The PDK used here is IHP SG13G2 with a modified .lib file: the timing, capacitance and power values were changed, while the .lef, .gds and wire RC files are unchanged. All results below are for the modified .lib, and differ from what the original PDK gives.

[src/rtl/core_seq_pkg.sv]
// Shared constants and types for the core_seq_dec fetch/decode sequencer.
// Covers the OP-IMM encodings, the sequencer states and the op-strobe bundle.
package core_seq_pkg;

    localparam logic [6:0] OPC_OP_IMM = 7'b0010011;

    localparam logic [2:0] F3_ADDI  = 3'b000;
    localparam logic [2:0] F3_SLLI  = 3'b001;
    localparam logic [2:0] F3_SLTI  = 3'b010;
    localparam logic [2:0] F3_SLTIU = 3'b011;
    localparam logic [2:0] F3_XORI  = 3'b100;
    localparam logic [2:0] F3_SRXI  = 3'b101;
    localparam logic [2:0] F3_ORI   = 3'b110;
    localparam logic [2:0] F3_ANDI  = 3'b111;

    localparam logic [6:0] F7_ZERO = 7'b0000000;
    localparam logic [6:0] F7_SRA  = 7'b0100000;

    typedef enum logic [1:0] {
        StIdle,
        StFetch,
        StExec,
        StHalt
    } state_e;

    // First member lands in the MSB: addi is bit 8, srai is bit 0.
    typedef struct packed {
        logic addi;
        logic slti;
        logic sltiu;
        logic xori;
        logic ori;
        logic andi;
        logic slli;
        logic srli;
        logic srai;
    } op_strobes_t;

endpackage

[src/rtl/core_seq_dec_if.sv]
// Instruction-memory request/ready port between core_seq_dec and its fetch memory.
interface core_seq_dec_if;
    logic        imem_req;
    logic [31:0] imem_addr;
    logic        imem_ready;
    logic [31:0] imem_rdata;

    modport master (
        output imem_req,
        output imem_addr,
        input  imem_ready,
        input  imem_rdata
    );

    modport slave (
        input  imem_req,
        input  imem_addr,
        output imem_ready,
        output imem_rdata
    );
endinterface

[src/rtl/core_seq_dec_op_imm_decode.sv]
// Combinational OP-IMM decoder: one-hot op strobes plus an illegal flag.
module op_imm_decode
    import core_seq_pkg::*;
(
    input  logic [31:0] instr_i,
    output op_strobes_t strobes_o,
    output logic        illegal_o
);

    logic [6:0] opcode;
    logic [2:0] funct3;
    logic [6:0] funct7;
    logic       unused_fields;

    assign opcode        = instr_i[6:0];
    assign funct3        = instr_i[14:12];
    assign funct7        = instr_i[31:25];
    assign unused_fields = ^instr_i[24:15] ^ ^instr_i[11:7];

    always_comb begin
        strobes_o = '0;
        illegal_o = 1'b1;
        if (opcode == OPC_OP_IMM) begin
            illegal_o = 1'b0;
            unique case (funct3)
                F3_ADDI:  strobes_o.addi  = 1'b1;
                F3_SLTI:  strobes_o.slti  = 1'b1;
                F3_SLTIU: strobes_o.sltiu = 1'b1;
                F3_XORI:  strobes_o.xori  = 1'b1;
                F3_ORI:   strobes_o.ori   = 1'b1;
                F3_ANDI:  strobes_o.andi  = 1'b1;
                F3_SLLI: begin
                    if (funct7 == F7_ZERO) strobes_o.slli = 1'b1;
                    else                   illegal_o      = 1'b1;
                end
                F3_SRXI: begin
                    if (funct7 == F7_ZERO)     strobes_o.srli = 1'b1;
                    else if (funct7 == F7_SRA) strobes_o.srai = 1'b1;
                    else                       illegal_o      = 1'b1;
                end
            endcase
        end
    end

endmodule

[src/rtl/core_seq_dec.sv]
// Fetch/decode sequencer: fetches one OP-IMM word, runs EXEC_CYCLES execute cycles, advances pc.
// Optional CORE_SEQ_ILLEGAL_HALT_EN: an illegal word parks the core in HALT instead of skipping.
module core_seq_dec
    import core_seq_pkg::*;
#(
    parameter logic [31:0] RESET_PC    = 32'h0000_0000,
    parameter int unsigned EXEC_CYCLES = 4
) (
    input  logic           hclk,
    input  logic           hrstn,
    input  logic           core_en,
    core_seq_dec_if.master imem,
    output logic [31:0]    pc,
    output logic [3:0]     cycle_cnt,
    output logic           dec_branch_en,
    output logic           dec_addi,
    output logic           dec_slti,
    output logic           dec_sltiu,
    output logic           dec_xori,
    output logic           dec_ori,
    output logic           dec_andi,
    output logic           dec_slli,
    output logic           dec_srli,
    output logic           dec_srai,
    output logic [11:0]    dec_imm_type_i,
    output logic [4:0]     dec_rd,
    output logic [4:0]     dec_rs1,
    output logic           dec_illegal,
    output logic           instr_retired
);

    state_e      state_q, state_d;
    logic [31:0] pc_q, pc_d, pc_next;
    logic [3:0]  cnt_q, cnt_d;
    op_strobes_t ops_q, ops_d, dec_ops;
    logic        dec_bad;
    logic [11:0] imm_q, imm_d;
    logic [4:0]  rd_q, rd_d, rs1_q, rs1_d;
    logic        illegal_q, illegal_d;
    logic        retired_q, retired_d;

    // Decode the word on the bus so the strobes are registered on the accepting edge.
    op_imm_decode u_decode (
        .instr_i   (imem.imem_rdata),
        .strobes_o (dec_ops),
        .illegal_o (dec_bad)
    );

    assign pc_next = pc_q + 32'd4;

    always_comb begin
        state_d   = state_q;
        pc_d      = pc_q;
        cnt_d     = cnt_q;
        ops_d     = ops_q;
        imm_d     = imm_q;
        rd_d      = rd_q;
        rs1_d     = rs1_q;
        illegal_d = 1'b0;
        retired_d = 1'b0;
        unique case (state_q)
            StIdle: begin
                if (core_en) state_d = StFetch;
            end
            StFetch: begin
                if (imem.imem_ready) begin
                    imm_d = imem.imem_rdata[31:20];
                    rd_d  = imem.imem_rdata[11:7];
                    rs1_d = imem.imem_rdata[19:15];
                    if (dec_bad) begin
                        illegal_d = 1'b1;
`ifdef CORE_SEQ_ILLEGAL_HALT_EN
                        state_d   = StHalt;
`else
                        pc_d      = pc_next;
                        state_d   = core_en ? StFetch : StIdle;
`endif
                    end else begin
                        ops_d   = dec_ops;
                        cnt_d   = 4'd1;
                        state_d = StExec;
                    end
                end
            end
            StExec: begin
                if (cnt_q == 4'(EXEC_CYCLES)) begin
                    cnt_d     = 4'd0;
                    ops_d     = '0;
                    pc_d      = pc_next;
                    retired_d = 1'b1;
                    state_d   = core_en ? StFetch : StIdle;
                end else begin
                    cnt_d = cnt_q + 4'd1;
                end
            end
            StHalt: begin
                state_d = StHalt;
            end
            default: state_d = StIdle;
        endcase
    end

    always_ff @(posedge hclk or negedge hrstn) begin
        if (!hrstn) begin
            state_q   <= StIdle;
            pc_q      <= RESET_PC;
            cnt_q     <= 4'd0;
            ops_q     <= '0;
            imm_q     <= 12'd0;
            rd_q      <= 5'd0;
            rs1_q     <= 5'd0;
            illegal_q <= 1'b0;
            retired_q <= 1'b0;
        end else begin
            state_q   <= state_d;
            pc_q      <= pc_d;
            cnt_q     <= cnt_d;
            ops_q     <= ops_d;
            imm_q     <= imm_d;
            rd_q      <= rd_d;
            rs1_q     <= rs1_d;
            illegal_q <= illegal_d;
            retired_q <= retired_d;
        end
    end

    assign imem.imem_req  = (state_q == StFetch);
    assign imem.imem_addr = pc_q;

    assign pc             = pc_q;
    assign cycle_cnt      = cnt_q;
    assign dec_branch_en  = (state_q == StExec);
    assign {dec_addi, dec_slti, dec_sltiu, dec_xori, dec_ori, dec_andi,
            dec_slli, dec_srli, dec_srai} = ops_q;
    assign dec_imm_type_i = imm_q;
    assign dec_rd         = rd_q;
    assign dec_rs1        = rs1_q;
    assign dec_illegal    = illegal_q;
    assign instr_retired  = retired_q;

endmodule
[src/flat_wrapper.sv]
// flat-port wrapper written by rule: the top's interface ports become plain ports
module core_seq_dec_flat import core_seq_pkg::*;
#(
    parameter logic [31:0] RESET_PC    = 32'h0000_0000,
    parameter int unsigned EXEC_CYCLES = 4
)
  (hclk, hrstn, core_en, pc, cycle_cnt, dec_branch_en, dec_addi, dec_slti, dec_sltiu, dec_xori, dec_ori, dec_andi, dec_slli, dec_srli, dec_srai, dec_imm_type_i, dec_rd, dec_rs1, dec_illegal, instr_retired, imem_imem_req, imem_imem_addr, imem_imem_ready, imem_imem_rdata);
  core_seq_dec_if imem_i ();
  input  logic hclk;
  input  logic hrstn;
  input  logic core_en;
  output logic [31:0] pc;
  output logic [3:0] cycle_cnt;
  output logic dec_branch_en;
  output logic dec_addi;
  output logic dec_slti;
  output logic dec_sltiu;
  output logic dec_xori;
  output logic dec_ori;
  output logic dec_andi;
  output logic dec_slli;
  output logic dec_srli;
  output logic dec_srai;
  output logic [11:0] dec_imm_type_i;
  output logic [4:0] dec_rd;
  output logic [4:0] dec_rs1;
  output logic dec_illegal;
  output logic instr_retired;
  output wire logic [$bits(imem_i.imem_req)-1:0] imem_imem_req;
  output wire logic [$bits(imem_i.imem_addr)-1:0] imem_imem_addr;
  input wire logic [$bits(imem_i.imem_ready)-1:0] imem_imem_ready;
  input wire logic [$bits(imem_i.imem_rdata)-1:0] imem_imem_rdata;
  assign imem_imem_req = imem_i.imem_req;
  assign imem_imem_addr = imem_i.imem_addr;
  assign imem_i.imem_ready = imem_imem_ready;
  assign imem_i.imem_rdata = imem_imem_rdata;
  core_seq_dec #(.RESET_PC(RESET_PC), .EXEC_CYCLES(EXEC_CYCLES)) u_core (.hclk(hclk), .hrstn(hrstn), .core_en(core_en), .imem(imem_i), .pc(pc), .cycle_cnt(cycle_cnt), .dec_branch_en(dec_branch_en), .dec_addi(dec_addi), .dec_slti(dec_slti), .dec_sltiu(dec_sltiu), .dec_xori(dec_xori), .dec_ori(dec_ori), .dec_andi(dec_andi), .dec_slli(dec_slli), .dec_srli(dec_srli), .dec_srai(dec_srai), .dec_imm_type_i(dec_imm_type_i), .dec_rd(dec_rd), .dec_rs1(dec_rs1), .dec_illegal(dec_illegal), .instr_retired(instr_retired));
endmodule
[config.mk]
export PLATFORM = ihp-sg13g2
export DESIGN_NAME = core_seq_dec_flat
export DESIGN_NICKNAME = d
export VERILOG_FILES = /design/src/rtl/core_seq_pkg.sv /design/src/rtl/core_seq_dec_if.sv /design/src/rtl/core_seq_dec_op_imm_decode.sv /design/src/rtl/core_seq_dec.sv /design/src/flat_wrapper.sv
export SDC_FILE = /design/constraint.sdc
export NUM_CORES = 1
export LEC_CHECK = 0
export ABC_AREA = 1
export BUFFER_PORTS_ARGS = -buffer_cell sg13g2_buf_2
export CORE_ASPECT_RATIO = 2
export CORE_MARGIN = 30
export CORE_UTILIZATION = 54
export DETAILED_ROUTE_END_ITERATION = 16
export LIB_FILES = /design/modified/sg13g2_stdcell_typ_1p20V_25C.lib
export PLACE_DENSITY = 0.95
export SKIP_CTS_REPAIR_TIMING = 1
export SYNTH_ARGS = -nofsm -noshare
export SYNTH_HDL_FRONTEND = slang
export SYNTH_SLANG_ARGS = --single-unit
[constraint.sdc]
create_clock -name hclk -period 3 [get_ports hclk]
set_input_delay 0.6 -clock hclk [delete_from_list [all_inputs] [get_ports hclk]]
set_output_delay 0.6 -clock hclk [all_outputs]
set_load 0.05 [all_outputs]
[ihp-sg13g2_excerpts/config.mk]
# Some lines of ihp-sg13g2/config.mk
# The design's config.mk overrides what is set with ?=.
export DONT_USE_CELLS += \
sg13g2_lgcp_1 \
sg13g2_sighold \
sg13g2_slgcp_1 \
sg13g2_dfrbp_2
export MIN_ROUTING_LAYER    ?= Metal2
export MAX_ROUTING_LAYER    ?= Metal5
[ihp-sg13g2_excerpts/tech.lef]
# Some lines of ihp-sg13g2/lef/sg13g2_tech.lef
LAYER Metal1
  TYPE ROUTING ;
  DIRECTION HORIZONTAL ;
  PITCH 0.42 ;
  WIDTH 0.16 ;
END Metal1
LAYER Metal2
  TYPE ROUTING ;
  DIRECTION VERTICAL ;
  PITCH 0.48 ;
  WIDTH 0.20 ;
END Metal2
LAYER Metal3
  TYPE ROUTING ;
  DIRECTION HORIZONTAL ;
  PITCH 0.42 ;
  WIDTH 0.20 ;
END Metal3
LAYER Metal4
  TYPE ROUTING ;
  DIRECTION VERTICAL ;
  PITCH 0.48 ;
  WIDTH 0.20 ;
END Metal4
LAYER Metal5
  TYPE ROUTING ;
  DIRECTION HORIZONTAL ;
  PITCH 0.42 ;
  WIDTH 0.20 ;
END Metal5
# Some lines of ihp-sg13g2/lef/sg13g2_stdcell.lef
SITE CoreSite
  CLASS CORE ;
  SIZE 0.48 BY 3.78 ;
END CoreSite
[ihp-sg13g2_excerpts/setRC.tcl]
# Some lines of ihp-sg13g2/setRC.tcl
# kohm/um and pF/um, for estimates until the routed wires are extracted.
set_layer_rc -layer Metal2 -resistance 2.53519E-03 -capacitance 1.69121E-04
set_layer_rc -layer Metal3 -resistance 1.54329E-03 -capacitance 1.82832E-04
set_layer_rc -layer Metal4 -resistance 6.31424E-04 -capacitance 1.66454E-04
set_layer_rc -layer Metal5 -resistance 6.84051E-04 -capacitance 8.57431E-05
set_wire_rc -signal -resistance 2.07259E-03 -capacitance 1.73072E-04
set_wire_rc -clock -resistance 2.48603E-03 -capacitance 1.44812E-04
[ihp-sg13g2_excerpts/modified/cells.lib]
/* Modified .lib (not the original IHP SG13G2 values) */
/* Excerpt of the modified library that the flow read. It holds, for a selection of cell families,
   the type with the most instances after synthesis (run 1). It also covers part of the worst setup
   path after layout (run 1). Delay tables are given for some arcs of that path, cut to the rows and
   columns near its slews and loads. The other tables are samples, cut to their first index points.
   Other cells, attributes and tables are omitted. */
/* /design/modified/sg13g2_stdcell_typ_1p20V_25C.lib (modified) */
library (sg13g2_stdcell_typ_1p20V_25C) {
  delay_model : table_lookup;
  capacitive_load_unit (1,pf);
  leakage_power_unit : "1pW";
  time_unit : "1ns";
  voltage_unit : "1V";
  nom_voltage : 1.2;
  power_lut_template (POWER_7x7ds1) {
    variable_1 : input_transition_time;
    variable_2 : total_output_net_capacitance;
  }
  lu_table_template (TIMING_DELAY_7x7ds1) {
    variable_1 : input_net_transition;
    variable_2 : total_output_net_capacitance;
  }
  power_lut_template (passive_POWER_7x1ds1) {
    variable_1 : input_transition_time;
  }
  cell (sg13g2_a22oi_1) {
    area : 10.8486;
    cell_leakage_power : 220.795;
    pin (Y) {
      direction : "output";
      function : "!((A1*A2)+(B1*B2))";
      max_capacitance : 0.3;
      timing () {
        related_pin : "A1";
        timing_sense : negative_unate;
        timing_type : combinational;
        cell_rise (TIMING_DELAY_7x7ds1) {
          index_1 ("0.0186, 0.0966");
          index_2 ("0.001, 0.0234");
          values ( \
            "0.0551568, 0.189261", \
            "0.0836686, 0.223233" \
          );
        }
      }
    }
    pin (A1) {
      direction : "input";
      capacitance : 0.00313465;
      rise_capacitance : 0.00311138;
      fall_capacitance : 0.00315792;
    }
    pin (A2) {
      direction : "input";
      capacitance : 0.00312665;
      rise_capacitance : 0.00317853;
      fall_capacitance : 0.00307477;
    }
    pin (B1) {
      direction : "input";
      capacitance : 0.00306825;
      rise_capacitance : 0.0032068;
      fall_capacitance : 0.00292971;
    }
    pin (B2) {
      direction : "input";
      capacitance : 0.00304554;
      rise_capacitance : 0.00310958;
      fall_capacitance : 0.00298152;
    }
  }
  cell (sg13g2_and2_1) {
    area : 9.072;
    cell_leakage_power : 297.238;
    pin (X) {
      direction : "output";
      function : "(A*B)";
      max_capacitance : 0.3;
      timing () {
        related_pin : "A";
        timing_sense : positive_unate;
        timing_type : combinational;
        cell_rise (TIMING_DELAY_7x7ds1) {
          index_1 ("0.0186, 0.0966, 0.174");
          index_2 ("0.001, 0.0234");
          values ( \
            "0.0921535, 0.187764", \
            "0.136897, 0.233861", \
            "0.166259, 0.264371" \
          );
        }
      }
    }
    pin (A) {
      direction : "input";
      capacitance : 0.00188149;
      rise_capacitance : 0.00188283;
      fall_capacitance : 0.00188015;
    }
    pin (B) {
      direction : "input";
      capacitance : 0.00187673;
      rise_capacitance : 0.00191623;
      fall_capacitance : 0.00183723;
    }
  }
  cell (sg13g2_buf_1) {
    area : 7.2576;
    cell_leakage_power : 183.126;
    pin (X) {
      direction : "output";
      function : "A";
      max_capacitance : 0.3;
      timing () {
        related_pin : "A";
        timing_sense : positive_unate;
        timing_type : combinational;
        cell_rise (TIMING_DELAY_7x7ds1) {
          index_1 ("0.0186, 0.0966, 0.174");
          index_2 ("0.001, 0.0234");
          values ( \
            "0.0641142, 0.148756", \
            "0.107037, 0.192504", \
            "0.133887, 0.220305" \
          );
        }
      }
    }
    pin (A) {
      direction : "input";
      capacitance : 0.00181071;
      rise_capacitance : 0.00183418;
      fall_capacitance : 0.00178724;
    }
  }
  cell (sg13g2_dfrbpq_1) {
    area : 48.9888;
    cell_leakage_power : 924.034;
    pin (Q) {
      direction : "output";
      function : "IQ";
      max_capacitance : 0.3;
      timing () {
        related_pin : "CLK";
        timing_sense : non_unate;
        timing_type : rising_edge;
        cell_rise (TIMING_DELAY_7x7ds1) {
          index_1 ("0.0186, 0.0966");
          index_2 ("0.001, 0.0234, 0.039");
          values ( \
            "0.184448, 0.261436, 0.312549", \
            "0.228782, 0.306448, 0.357698" \
          );
        }
      }
    }
    pin (CLK) {
      direction : "input";
      capacitance : 0.00207726;
      rise_capacitance : 0.00222701;
      fall_capacitance : 0.00190255;
      internal_power () {
        rise_power (passive_POWER_7x1ds1) {
          index_1 ("0.0186, 0.0966");
          values ( \
            "0.0175644, 0.0169502" \
          );
        }
      }
    }
    pin (D) {
      direction : "input";
      capacitance : 0.00106471;
      rise_capacitance : 0.00105715;
      fall_capacitance : 0.00107229;
    }
    pin (RESET_B) {
      direction : "input";
      capacitance : 0.00381499;
      rise_capacitance : 0.00382244;
      fall_capacitance : 0.00380879;
    }
    ff (IQ,IQN) {
      clear : "RESET_B'";
      clocked_on : "CLK";
      next_state : "D";
    }
  }
  cell (sg13g2_inv_1) {
    area : 5.4432;
    cell_leakage_power : 80.0141;
    pin (Y) {
      direction : "output";
      function : "!(A)";
      max_capacitance : 0.3;
      timing () {
        related_pin : "A";
        timing_sense : negative_unate;
        timing_type : combinational;
        cell_rise (TIMING_DELAY_7x7ds1) {
          index_1 ("0.0186, 0.0966");
          index_2 ("0.001, 0.0234, 0.039");
          values ( \
            "0.0195365, 0.0806521, 0.12173", \
            "0.0378417, 0.12101, 0.163725" \
          );
        }
      }
    }
    pin (A) {
      direction : "input";
      capacitance : 0.00266673;
      rise_capacitance : 0.00271486;
      fall_capacitance : 0.00261861;
    }
  }
  cell (sg13g2_mux2_1) {
    area : 18.144;
    cell_leakage_power : 453.264;
    pin (X) {
      direction : "output";
      function : "(!S*A0)+(S*A1)";
      max_capacitance : 0.3;
      timing () {
        related_pin : "A0";
        timing_sense : positive_unate;
        timing_type : combinational;
        cell_rise (TIMING_DELAY_7x7ds1) {
          index_1 ("0.0186, 0.0966");
          index_2 ("0.001, 0.0234");
          values ( \
            "0.101091, 0.191455", \
            "0.146533, 0.237323" \
          );
        }
      }
      internal_power () {
        related_pin : "S";
        rise_power (POWER_7x7ds1) {
          index_1 ("0.0186, 0.0966");
          index_2 ("0.001, 0.0234, 0.039");
          values ( \
            "0.0166105, 0.017307, 0.0173573", \
            "0.0164433, 0.0171045, 0.0172114" \
          );
        }
      }
    }
    pin (A0) {
      direction : "input";
      capacitance : 0.002002;
      rise_capacitance : 0.00203257;
      fall_capacitance : 0.00197142;
    }
    pin (A1) {
      direction : "input";
      capacitance : 0.00207692;
      rise_capacitance : 0.00210737;
      fall_capacitance : 0.00204647;
    }
    pin (S) {
      direction : "input";
      capacitance : 0.00363622;
      rise_capacitance : 0.00366954;
      fall_capacitance : 0.0036029;
    }
  }
  cell (sg13g2_nand2_1) {
    area : 7.2576;
    cell_leakage_power : 138.118;
    pin (Y) {
      direction : "output";
      function : "!(A*B)";
      max_capacitance : 0.3;
      timing () {
        related_pin : "A";
        timing_sense : negative_unate;
        timing_type : combinational;
        cell_fall (TIMING_DELAY_7x7ds1) {
          index_1 ("0.0186, 0.0966, 0.174");
          index_2 ("0.001, 0.0234");
          values ( \
            "0.0265314, 0.109245", \
            "0.0465795, 0.145727", \
            "0.05788, 0.177054" \
          );
        }
      }
    }
    pin (A) {
      direction : "input";
      capacitance : 0.0026262;
      rise_capacitance : 0.00266415;
      fall_capacitance : 0.00258824;
    }
    pin (B) {
      direction : "input";
      capacitance : 0.00271009;
      rise_capacitance : 0.00281739;
      fall_capacitance : 0.00260278;
    }
  }
  cell (sg13g2_nand3_1) {
    area : 9.072;
    pin (Y) {
      direction : "output";
      function : "!(A*B*C)";
      max_capacitance : 0.3;
      timing () {
        related_pin : "A";
        timing_sense : negative_unate;
        timing_type : combinational;
        cell_fall (TIMING_DELAY_7x7ds1) {
          index_1 ("0.0966, 0.174");
          index_2 ("0.001, 0.0234");
          values ( \
            "0.0610901, 0.191031", \
            "0.0753572, 0.22205" \
          );
        }
      }
      timing () {
        related_pin : "C";
        timing_sense : negative_unate;
        timing_type : combinational;
        cell_fall (TIMING_DELAY_7x7ds1) {
          index_1 ("0.0966, 0.174");
          index_2 ("0.001, 0.0234");
          values ( \
            "0.0729458, 0.196911", \
            "0.0879023, 0.220161" \
          );
        }
      }
    }
    pin (A) {
      direction : "input";
      capacitance : 0.00262059;
      rise_capacitance : 0.00265332;
      fall_capacitance : 0.00258786;
    }
    pin (B) {
      direction : "input";
      capacitance : 0.00273864;
      rise_capacitance : 0.00283457;
      fall_capacitance : 0.0026427;
    }
    pin (C) {
      direction : "input";
      capacitance : 0.00271104;
      rise_capacitance : 0.00282123;
      fall_capacitance : 0.00260086;
    }
  }
  cell (sg13g2_nor2_1) {
    area : 7.2576;
    cell_leakage_power : 153.408;
    pin (Y) {
      direction : "output";
      function : "!(A+B)";
      max_capacitance : 0.3;
    }
    pin (A) {
      direction : "input";
      capacitance : 0.00228051;
      rise_capacitance : 0.00225914;
      fall_capacitance : 0.00230189;
    }
    pin (B) {
      direction : "input";
      capacitance : 0.00218929;
      rise_capacitance : 0.00224458;
      fall_capacitance : 0.00213401;
    }
  }
  cell (sg13g2_nor2_2) {
    area : 10.8864;
    pin (Y) {
      direction : "output";
      function : "!(A+B)";
      max_capacitance : 0.3;
      timing () {
        related_pin : "A";
        timing_sense : negative_unate;
        timing_type : combinational;
        cell_rise (TIMING_DELAY_7x7ds1) {
          index_1 ("0.0186, 0.0966, 0.174");
          index_2 ("0.001, 0.0234, 0.039");
          values ( \
            "0.0476675, 0.128506, 0.183388", \
            "0.075901, 0.165647, 0.221492", \
            "0.0902544, 0.194483, 0.253586" \
          );
        }
      }
    }
    pin (A) {
      direction : "input";
      capacitance : 0.00435249;
      rise_capacitance : 0.0043182;
      fall_capacitance : 0.00438678;
    }
    pin (B) {
      direction : "input";
      capacitance : 0.00420324;
      rise_capacitance : 0.00431334;
      fall_capacitance : 0.00409313;
    }
  }
  cell (sg13g2_o21ai_1) {
    area : 9.072;
    cell_leakage_power : 192.493;
    pin (Y) {
      direction : "output";
      function : "!((A1+A2)*B1)";
      max_capacitance : 0.3;
      timing () {
        related_pin : "A1";
        timing_sense : negative_unate;
        timing_type : combinational;
        cell_rise (TIMING_DELAY_7x7ds1) {
          index_1 ("0.0186, 0.0966");
          index_2 ("0.001, 0.0234, 0.039");
          values ( \
            "0.0975886, 0.326495, 0.483237", \
            "0.139209, 0.373807, 0.530961" \
          );
        }
      }
    }
    pin (A1) {
      direction : "input";
      capacitance : 0.00370871;
      rise_capacitance : 0.0038106;
      fall_capacitance : 0.00360681;
    }
    pin (A2) {
      direction : "input";
      capacitance : 0.00367466;
      rise_capacitance : 0.00388029;
      fall_capacitance : 0.00346903;
    }
    pin (B1) {
      direction : "input";
      capacitance : 0.00353059;
      rise_capacitance : 0.00362958;
      fall_capacitance : 0.0034316;
    }
  }
  cell (sg13g2_or3_1) {
    area : 12.7008;
    cell_leakage_power : 337.727;
    pin (X) {
      direction : "output";
      function : "(A+B+C)";
      max_capacitance : 0.3;
      timing () {
        related_pin : "A";
        timing_sense : positive_unate;
        timing_type : combinational;
        cell_rise (TIMING_DELAY_7x7ds1) {
          index_1 ("0.0186, 0.0966");
          index_2 ("0.001, 0.0234, 0.039");
          values ( \
            "0.0509996, 0.104436, 0.138967", \
            "0.0832992, 0.137047, 0.171546" \
          );
        }
      }
    }
    pin (A) {
      direction : "input";
      capacitance : 0.00189379;
      rise_capacitance : 0.00190151;
      fall_capacitance : 0.00188607;
    }
    pin (B) {
      direction : "input";
      capacitance : 0.00184517;
      rise_capacitance : 0.001872;
      fall_capacitance : 0.00181834;
    }
    pin (C) {
      direction : "input";
      capacitance : 0.00175425;
      rise_capacitance : 0.00182455;
      fall_capacitance : 0.00168395;
    }
  }
  cell (sg13g2_tielo) {
    area : 7.2576;
    cell_leakage_power : 145.777;
    pin (L_LO) {
      direction : "output";
      function : "0";
    }
  }
  cell (sg13g2_xnor2_1) {
    area : 14.5152;
    cell_leakage_power : 350.581;
    pin (Y) {
      direction : "output";
      function : "!(A^B)";
      max_capacitance : 0.3;
      timing () {
        related_pin : "A";
        timing_sense : non_unate;
        timing_type : combinational;
        cell_rise (TIMING_DELAY_7x7ds1) {
          index_1 ("0.0186, 0.0966, 0.174");
          index_2 ("0.001, 0.0234, 0.039");
          values ( \
            "0.0446048, 0.15286, 0.226605", \
            "0.067189, 0.179238, 0.253281", \
            "0.0812187, 0.202021, 0.276703" \
          );
        }
      }
      internal_power () {
        related_pin : "B";
        rise_power (POWER_7x7ds1) {
          index_1 ("0.0186, 0.0966, 0.174");
          index_2 ("0.001, 0.0234, 0.039");
          values ( \
            "0.011057, 0.011011, 0.0107602", \
            "0.0105883, 0.0108074, 0.0107542", \
            "0.010596, 0.0108268, 0.0107504" \
          );
        }
      }
    }
    pin (A) {
      direction : "input";
      capacitance : 0.00522826;
      rise_capacitance : 0.00525913;
      fall_capacitance : 0.0051974;
    }
    pin (B) {
      direction : "input";
      capacitance : 0.00473213;
      rise_capacitance : 0.00475194;
      fall_capacitance : 0.00471232;
    }
  }
}
(results with the modified .lib)
**Word-level counts from Yosys, hierarchy flattened**

Cells that the tools add are included.

- Register bits: 71
- Input bits: 36
- Output and inout port bits: 103

- Add/subtract/negate cells: 2
- Eq/ne operators: 18
- Muxes and demuxes: 40
- Reductions and logical operators: 9

Operators with widths:

| cell | count |
|---|---|
| $mux W32 | 3 |
| $pmux W32 S2 | 1 |
| $mux W9 | 4 |
| $add A32 B3 Y32 const B | 1 |
| $mux W1 | 20 |
| $pmux W9 S2 | 1 |
| $eq A3 B3 Y1 const B | 4 |
| $mux W4 | 3 |
| $mux W2 | 5 |
| $pmux W2 S4 | 1 |
| $pmux W4 S2 | 1 |
| $reduce_and A4 Y1 | 2 |
| $eq A7 B5 Y1 const B | 1 |
| $eq A7 B6 Y1 const B | 1 |
| $logic_not A7 Y1 | 1 |
| $eq A3 B2 Y1 const B | 2 |
| $ne A2 B1 Y1 const B | 3 |
| $reduce_and A3 Y1 | 2 |
| $add A4 B1 Y4 const B | 1 |
| $eq A2 B2 Y1 const B | 2 |
| $eq A4 B3 Y1 const B | 1 |
| $ne A2 B2 Y1 const B | 2 |
| $eq A3 B1 Y1 const B | 1 |
| $logic_not A3 Y1 | 1 |
| other kinds (5) | 5 |

**Logic depth before layout (Yosys ltp)**

Gate-level depths: netlist (run 1).

- Depth after elaboration: 8
- Depth in mapped cells: 15

**Hierarchy**

From an unflattened synthesis (run 1), not the netlist that was laid out.

- Cell total of the unflattened synthesis: 337
- Area total of the unflattened synthesis: 5904.1 um2

Modules (own cells, without submodules):

| module | instances | cells each | area each (um2) |
|---|---|---|---|
| core_seq_dec | 1 | 291 | 5537.5 |
| op_imm_decode | 1 | 46 | 366.5 |

**Worst setup path after synthesis (run 1)**

OpenSTA, ideal clock, no wires.

- Path type: input-to-reg
- Start point: input port imem_imem_ready
- End point: register u_core.pc_q[30], in the netlist u_core.imem.imem_addr[30]
- Setup time: 0.151 ns
- Arrival: 1.651 ns
- Data required time: 2.849 ns
- Path slack: 1.198 ns
- Stages on the path: 12
- Cells stage by stage: nand2_1 nor2_2 inv_1 nand2_1 nand2_2 nor2_2 nand4_1 nor2b_2 nand4_1 nor2b_2 nand2_1 xnor2_1

- Cells in the longest elaborated chain, start to end: 2

Ends and longest elaborated chain:

| item | RTL line | source |
|---|---|---|
| from (decl) | flat_wrapper.sv:31 | `input wire logic [$bits(imem_i.imem_ready)-1:0] imem_imem_ready;` |
| $ne A2 B1 Y1 (no source line) | -- |  |
| $reduce_and A4 Y1 (no source line) | -- |  |
| to (signal assigned) | core_seq_dec.sv:116 | `pc_q <= pc_d;` |
| to (decl) | core_seq_dec.sv:33 | `logic [31:0] pc_q, pc_d, pc_next;` |

Every way passes these cells.
A chain may end at the register's enable or synchronous reset.

**Worst setup path in the final report (run 1)**

- Start point: register u_core.pc_q[2], in the netlist u_core.imem.imem_addr[2]
- End point: register u_core.pc_q[31], in the netlist u_core.imem.imem_addr[31]

- Cells in the longest elaborated chain, start to end: 4
- Elaborated cells between the ends (all ways): 5
- Classes of those cells: 1 x add/sub; 4 x mux

Ends and longest elaborated chain:

| item | RTL line | source |
|---|---|---|
| $add A32 B3 Y32 * | core_seq_dec.sv:49 | `assign pc_next = pc_q + 32'd4;` |
| $mux W32 | core_seq_dec.sv:70 | `if (dec_bad) begin` |
| $mux W32 | core_seq_dec.sv:66 | `if (imem.imem_ready) begin` |
| $pmux W32 S2 * | core_seq_dec.sv:61 | `unique case (state_q)` |

Every way passes the cells marked *; elsewhere a longest branch is shown, timed or not. The select of a mux whose other input is x is not followed.

**The excerpt's cells in the synthesized netlist (run 1)**

Instances and area:

| cell type | count | total area (um2) |
|---|---|---|
| dfrbpq_1 | 69 | 3380.2 |
| inv_1 | 47 | 255.8 |
| nand2_1 | 39 | 283.0 |
| buf_1 | 37 | 268.5 |
| mux2_1 | 21 | 381.0 |
| xnor2_1 | 20 | 290.3 |
| nand3_1 | 18 | 163.3 |
| o21ai_1 | 18 | 163.3 |
| nor2_1 | 14 | 101.6 |
| a22oi_1 | 4 | 43.4 |
| nor2_2 | 3 | 32.7 |
| and2_1 | 3 | 27.2 |
| or3_1 | 1 | 12.7 |
| tielo | 1 | 7.3 |
| other types (13) | 41 | 446.3 |
| total | 336 | 5856.7 |

**Slew, load and delay along the final worst setup path (run 1)**

Loads are pin plus wire capacitance. Wire resistance can move a delay away from a plain table lookup.

- Path type: reg-to-reg
- Launch clock arrival: 0.3471 ns

Arcs:

| cell type | timing arc | edges | input wire delay (ns) | input slew (ns) | fanout | output load (pF) | cell delay (ns) |
|---|---|---|---|---|---|---|---|
| dfrbpq_1 | CLK->Q | rise->rise | 0.0000 | 0.0345 | 6 | 0.0304 | 0.2933 |
| nand3_1 | C->Y | rise->fall | 0.0006 | 0.1520 | 2 | 0.0135 | 0.1561 |
| nor3_2 | C->Y | fall->rise | 0.0002 | 0.1240 | 2 | 0.0121 | 0.1543 |
| nand2_2 | A->Y | rise->fall | 0.0002 | 0.1455 | 2 | 0.0073 | 0.0660 |
| nor2b_2 | A->Y | fall->rise | 0.0001 | 0.0476 | 2 | 0.0106 | 0.0824 |
| nand2_2 | A->Y | rise->fall | 0.0001 | 0.0771 | 1 | 0.0054 | 0.0480 |
| nor2_2 | A->Y | fall->rise | 0.0000 | 0.0352 | 3 | 0.0131 | 0.0984 |
| nand4_1 | A->Y | rise->fall | 0.0001 | 0.0886 | 3 | 0.0157 | 0.1776 |
| nor2b_2 | A->Y | fall->rise | 0.0003 | 0.1892 | 5 | 0.0224 | 0.1770 |
| nand4_1 | A->Y | rise->fall | 0.0004 | 0.1575 | 2 | 0.0111 | 0.1647 |
| nor2b_2 | A->Y | fall->rise | 0.0001 | 0.1464 | 3 | 0.0128 | 0.1218 |
| nand3_1 | A->Y | rise->fall | 0.0002 | 0.1046 | 1 | 0.0054 | 0.0887 |
| nand2_1 | A->Y | fall->rise | 0.0000 | 0.0703 | 1 | 0.0056 | 0.0463 |
| nand2_1 | A->Y | rise->fall | 0.0000 | 0.0377 | 1 | 0.0032 | 0.0398 |

- Arrival: 2.0639 ns
- Data required time: 3.2147 ns
- Path slack: 1.1508 ns

(results with the modified .lib)
==> out/metrics.cfg, run 1 <==
[run_status]
status=finished, violations left
violations=max-fanout violations

[route]
avgRoutedWirePerCell_um=29.7
first_pass_iters=4
drc=0
drt_iter0_markers=137
route.metal3.wl_mm=5.87
viasPerCell=5.42
drt-metal2-wl_mm=8.08
totalWireLength_mm=14.3
ant_nets=0
vias=2603
dr_wl_metal4_um=322

[pwr]
p_comb_frac=0.013
swShare=0.0876
clkPwrFrac=0.400
power.share.sequential=0.586
peakVddDrop_mv=3.15
p_leak_nw=518
netSwitchingPower_mw=0.289
p_int_mw=3.01
powerDensity_nw_per_um2=424

[floorplanning]
core_area_um2=10500
dieWidth_um=134
tap_cells=0
die_area_um2=27700
dieHeight_um=207
core.rowCount=38
start_util=0.559
ioPinCount=139

[clock_network]
insertion_delay_ps=350
clkTransAtPathRegs_ps=30
cts_tree=done
htree_num_levels=4
cts_max_path_buffers=2
clock-root-buffer=buf_8
clock_sinks=69
numCtsBuffers=17

[timing]
fin_crit_sh=0.616
post-route-min-period_ps=1850
hold_viol_final=0
setup_viol=0
maxSlewViolCount=0
rsz0062_at_grt=no
worst_pin_slew_ps=313
tns_ps=0
relSlewSlack=0.875
fin_skew_ps=3.68
fmax_mhz=541
drv_fanout=1

[logic_synthesis]
syn_inst=336
ys_seq_elements=69
syn_area_um2=5860
ys_warn_count=1
ys_seq_area_frac=0.577
synth_cell_types=27
synth.avg_cell_area_um2=17.4

[global_routing]
grt_pass1_vias=2620
overflow=0
grt_pass1_wl_mm=20.4
antenna_found_initial=0
grt_max_degree=17
grt_usage=0.0718

[final_layout]
area_growth_pct=33.0
nFillCells=402
drive_gt1_frac=0.371
final_area_um2=7790
n_antenna_cell=0
mostFrequentLayoutCells=buf_2, dfrbpq_1, inv_1, nand2_1, mux2_1
final_common_cell=buf_2
nets=507

[critical_path]
crit_type=reg2reg
cp.arrival_ps=2060
start_kind=flop
r2r-start=u_core.imem.imem_addr[2]
r2r_end=u_core.imem.imem_addr[31]
required_ps=3210
reg2reg_slack_ps=1150
endpoint_kind=flop
critPathMaxFanout=6
rr_worst_depth=13

[min_path]
hold_depth=1
hold_end=u_core.imem.imem_addr[30]
hold_class=reg2reg
min_from=u_core.imem.imem_addr[30]

[place]
hpwl_mm=11.8
port_buffers=134
gp_congestion=0.609
placed_cell_area_um2=6940

[job]
cap_violations=0

-- stage by stage --
stage	cells	util	setup slack, ps	total power, mW	hold WS [ps]
3_5_place_dp	452	0.662	811	2.00	332
5_1_grt	480	0.743	915	3.36	361
2_1_floorplan	339	-	1200	1.97	334
3_3_place_gp	452	0.662	915	2.00	318
4_1_cts	480	0.743	1110	3.32	337
6_report	480	0.743	1150	3.30	335
-- worst max-delay path, cell delays in order (launching register included) --
cell and delay (ps):
dfrbpq_1 290, nand3_1 160, nor3_2 150, nand2_2 70, nor2b_2 80, nand2_2 50, nor2_2 100, nand4_1 180
nor2b_2 180, nand4_1 160, nor2b_2 120, nand3_1 90, nand2_1 50, nand2_1 40
-- registers in the layout, indices dropped and copies added (netlist names) --
register and cells:
u_core.dec_rd 5, u_core.dec_srli 1, u_core.dec_srai 1, u_core.dec_slli 1, u_core.dec_addi 1, u_core.dec_andi 1
u_core.dec_slti 1, u_core.cycle_cnt 4, u_core.dec_illegal 1, u_core.instr_retired 1, u_core.dec_ori 1, u_core.dec_xori 1
u_core.state_q 2, u_core.imem.imem_addr 30, u_core.dec_imm_type_i 12, u_core.dec_sltiu 1, u_core.dec_rs1 5
-- cell usage after synthesis --
cell type	number	area, um2
mux2_1	21	381
nor2b_2	3	38.1
nand3b_1	1	12.7
a21o_1	1	12.7
nor3_2	2	32.7
a22oi_1	4	43.4
or3_1	1	12.7
buf_1	37	269
tielo	1	7.26
nand3_1	18	163
inv_1	47	256
nand2b_1	7	63.5
xnor2_1	20	290
nor4_1	1	10.9
nand2_1	39	283
a21oi_1	1	9.07
dfrbpq_1	69	3380
and2_1	3	27.2
nor2_2	3	32.7
o21ai_1	18	163
nor3_1	4	36.3
inv_2	3	21.8
nand4_1	9	98.0
xor2_1	3	43.5
nand2_2	5	54.4
and3_1	1	12.7
nor2_1	14	102
-- area by class of cell --
cell class                 instances  area (um2)  share of cell area
clock buffer                      28         849               0.109
inverter                          50         278              0.0356
multi-input combinational        179        1920               0.247
sequential                        69        3380               0.434
tie                                4        29.0             0.00373
timing repair buffer             150        1330               0.171
-- cell families after synthesis --
kind of cell / share of synthesized area
and+or+nand+nor: 0.167
buffers and inverters: 0.0932
muxes: 0.0651
AOI/OAI and AO/OA: 0.0390
xor gates and xnor gates: 0.0570
other: 0.00124
DFF: 0.577
-- how the worst max path moves through the flow --
stage,depth (start not counted),to,slack [ps],start
global route,13,u_core.imem.imem_addr[31],920,u_core.imem.imem_addr[2]
CTS,13,u_core.imem.imem_addr[31],1110,u_core.imem.imem_addr[2]
finish,13,u_core.imem.imem_addr[31],1150,u_core.imem.imem_addr[2]
detailed placement,14,u_core.imem.imem_addr[31],810,imem_imem_ready
floorplan,12,u_core.imem.imem_addr[30],1200,imem_imem_ready
global placement,14,u_core.imem.imem_addr[31],910,imem_imem_ready
-- layer usage --
layer / GRT usage / part of all wire
Metal5: 0 / 0
Metal2: 0.197 / 0.57
Metal4: 0.00252 / 0.023
Metal3: 0.0995 / 0.41
-- power by group through the flow --
stage | clock network (mW) | logic [mW] | registers, mW
finish | 1.32 | 0.0436 | 1.94
global route | 1.38 | 0.0477 | 1.94
CTS | 1.34 | 0.0430 | 1.94
detailed placement | 0 | 0.0427 | 1.96
global placement | 0 | 0.0410 | 1.96
floorplan | 0 | 0.0113 | 1.96
(Power assumes the default switching activity.)
==> inputs of run 2 (changes only) <==
--- a/config.mk
+++ b/config.mk
@@ -9,10 +9,10 @@
 export BUFFER_PORTS_ARGS = -buffer_cell sg13g2_buf_2
 export CORE_ASPECT_RATIO = 2
 export CORE_MARGIN = 30
-export CORE_UTILIZATION = 54
+export CORE_UTILIZATION = 45
 export DETAILED_ROUTE_END_ITERATION = 16
 export LIB_FILES = /design/modified/sg13g2_stdcell_typ_1p20V_25C.lib
-export PLACE_DENSITY = 0.95
+export PLACE_DENSITY = 0.88
 export SKIP_CTS_REPAIR_TIMING = 1
 export SYNTH_ARGS = -nofsm -noshare
 export SYNTH_HDL_FRONTEND = slang
==> constraint.sdc (replaced) <==
create_clock -name hclk -period 1.5 [get_ports hclk]
set_input_delay 0.3 -clock hclk [delete_from_list [all_inputs] [get_ports hclk]]
set_output_delay 0.3 -clock hclk [all_outputs]
set_load 0.05 [all_outputs]
(results with the modified .lib)
==> run 2 against run 1 <==
Against the previous run: the flow finishes with violations (max-fanout violations, negative setup slack); non-clock buffer count up 63; die area increased by 12%; largest power group unchanged; via count is 9.3% higher; worst setup slack worse by 1200 ps; clock power is 100% higher.
==> out/metrics.cfg, run 2 (synthesized netlist as in run 1, its figures left out) <==
[run_status]
status=finished, violations left
violations=max-fanout violations, negative setup slack

[floorplanning]
core.rowCount=42  ; +11%
ioPinCount=139  ; unchanged
start_util=0.460  ; -0.0986
dieWidth_um=141  ; +5.3%
die_area_um2=31100  ; +12%
core_area_um2=12700  ; +21%
tap_cells=0  ; unchanged
dieHeight_um=221  ; +6.8%

[place]
placed_cell_area_um2=7380  ; +6.3%
gp_congestion=0.606  ; -0.43%
hpwl_mm=13.0  ; +10%
port_buffers=134  ; unchanged

[critical_path]
r2r_end=u_core.imem.imem_addr[16]
rr_worst_depth=15  ; +2
r2r-start=u_core.imem.imem_addr[5]
crit_type=reg2reg
start_kind=flop
endpoint_kind=flop
cp.arrival_ps=1770  ; -290 ps
critPathMaxFanout=4  ; -2
reg2reg_slack_ps=-60  ; -1210 ps
required_ps=1710  ; -1500 ps

[final_layout]
nFillCells=602  ; +50%
n_antenna_cell=0  ; unchanged
final_area_um2=8370  ; +7.4%
area_growth_pct=42.9
final_common_cell=buf_2
mostFrequentLayoutCells=buf_2, buf_1, dfrbpq_1, inv_1, nand2_1
drive_gt1_frac=0.373  ; +0.00211
largest_register_ffs=30  ; unchanged
nets=570  ; +12%

[pwr]
peakVddDrop_mv=8.08  ; +160%
clkPwrFrac=0.404  ; +0.004
p_leak_nw=766  ; +48%
power.share.sequential=0.581  ; -0.005
swShare=0.0884  ; +0.000836
powerDensity_nw_per_um2=797  ; +88%
p_comb_frac=0.015  ; +0.002
netSwitchingPower_mw=0.590  ; +100%
p_int_mw=6.08  ; +100%

[clock_network]
clock_sinks=69  ; unchanged
cts_max_path_buffers=2  ; unchanged
htree_num_levels=4  ; unchanged
clkTransAtPathRegs_ps=30  ; about the same
insertion_delay_ps=350  ; about the same
cts_tree=done
numCtsBuffers=17  ; unchanged
clock-root-buffer=buf_8

[route]
dr_wl_metal4_um=454  ; +41%
highest-signal-layer=Metal5
drc=0  ; unchanged
drt_iter0_markers=177  ; +29%
vias=2845  ; +9.3%
route.metal3.wl_mm=6.36  ; +8.3%
ant_nets=0  ; unchanged
viasPerCell=5.20  ; -4.1%
drt-metal2-wl_mm=8.67  ; +7.4%
totalWireLength_mm=15.5  ; +8.6%
avgRoutedWirePerCell_um=28.3  ; -4.7%
first_pass_iters=4  ; unchanged

[timing]
post-route-min-period_ps=1560  ; -292 ps
drv_fanout=1  ; unchanged
setup_ws_ps=-56.8  ; -1210 ps
worst_pin_slew_ps=248  ; -64.3 ps
hold_viol_final=0  ; unchanged
fin_crit_sh=1.04  ; +0.421
tns_ps=-159  ; -159 ps
timing.hold.ws_ps=183  ; -151 ps
fmax_mhz=642  ; +19%
relSlewSlack=0.901  ; +0.0256
setup_viol=4  ; +4
rsz0062_at_grt=yes
fin_skew_ps=3.62  ; -0.0627 ps
maxSlewViolCount=0  ; unchanged

[global_routing]
overflow=0  ; unchanged
antenna_found_initial=0  ; unchanged
grt_max_degree=17  ; unchanged
grt_pass1_wl_mm=22.2  ; +8.7%
grt_usage=0.0687  ; -0.00315
grt_pass1_vias=2820  ; +7.6%

[min_path]
hold_depth=2  ; +1
hold_end=u_core.dec_rs1[2]
min_from=imem_imem_rdata[17]
hold_class=in2reg

[job]
cap_violations=0  ; unchanged

-- run 2: worst max-delay path by stage --
| stage | from | end | depth (start not counted) |
|---|---|---|---|
| after CTS | u_core.imem.imem_addr[3] | u_core.imem.imem_addr[17] | 14 |
| after global placement | imem_imem_rdata[27] | u_core.dec_addi | 10 |
| after detailed placement | imem_imem_rdata[27] | u_core.dec_slti | 10 |
| after floorplan | u_core.state_q[1] | u_core.imem.imem_addr[30] | 12 |
| after global routing | u_core.imem.imem_addr[6] | u_core.imem.imem_addr[17] | 15 |
| final | u_core.imem.imem_addr[5] | u_core.imem.imem_addr[16] | 15 |
-- run 2: area by class of cell --
cell class              count  area [um2]  area share
inverters                  50         281      0.0336
multi-input cells         179        1940       0.232
flip-flops and latches     69        3400       0.406
repair buffers            213        1840       0.220
clock buffers              32         878       0.105
tie cells                   4        29.0     0.00347
-- run 2: per-stage QoR --
step	power (mW)	std cells	util	worst slack, ps
6_report	6.67	547	0.658	-56.8
5_1_grt	6.79	547	0.658	-195
4_1_cts	6.71	540	0.649	-44.9
3_5_place_dp	4.02	508	0.580	-84.3
3_3_place_gp	4.01	508	0.580	-42.9
2_1_floorplan	3.95	339	-	-108
-- run 2: power groups by stage --
stage	registers (mW)	clock network [mW]	logic [mW]
after CTS	3.88	2.73	0.0994
after global placement	3.92	0	0.0938
after detailed placement	3.92	0	0.0993
after global routing	3.87	2.81	0.108
after floorplan	3.92	0	0.0226
final	3.88	2.69	0.100
-- run 2: routing by layer --
layer   GRT usage  vias to the layer above
Metal5          0                        -
Metal4          0                        5
Metal3     0.0950                       91
Metal2      0.190                     1235
Metal1          -                     1514
-- run 2: worst max-delay path, cell delays in order, from the launching register on --
cell      delay (ps)
dfrbpq_2         220
nand3_1           90
nor3_2           130
nand2_2           60
nor2b_2           70
nand2_2           40
nor2_2            80
buf_1            100
buf_2            100
nand2_1           70
inv_2             40
nand2_2           50
inv_2             40
nand3_1          100
buf_2            140
xnor2_1           80
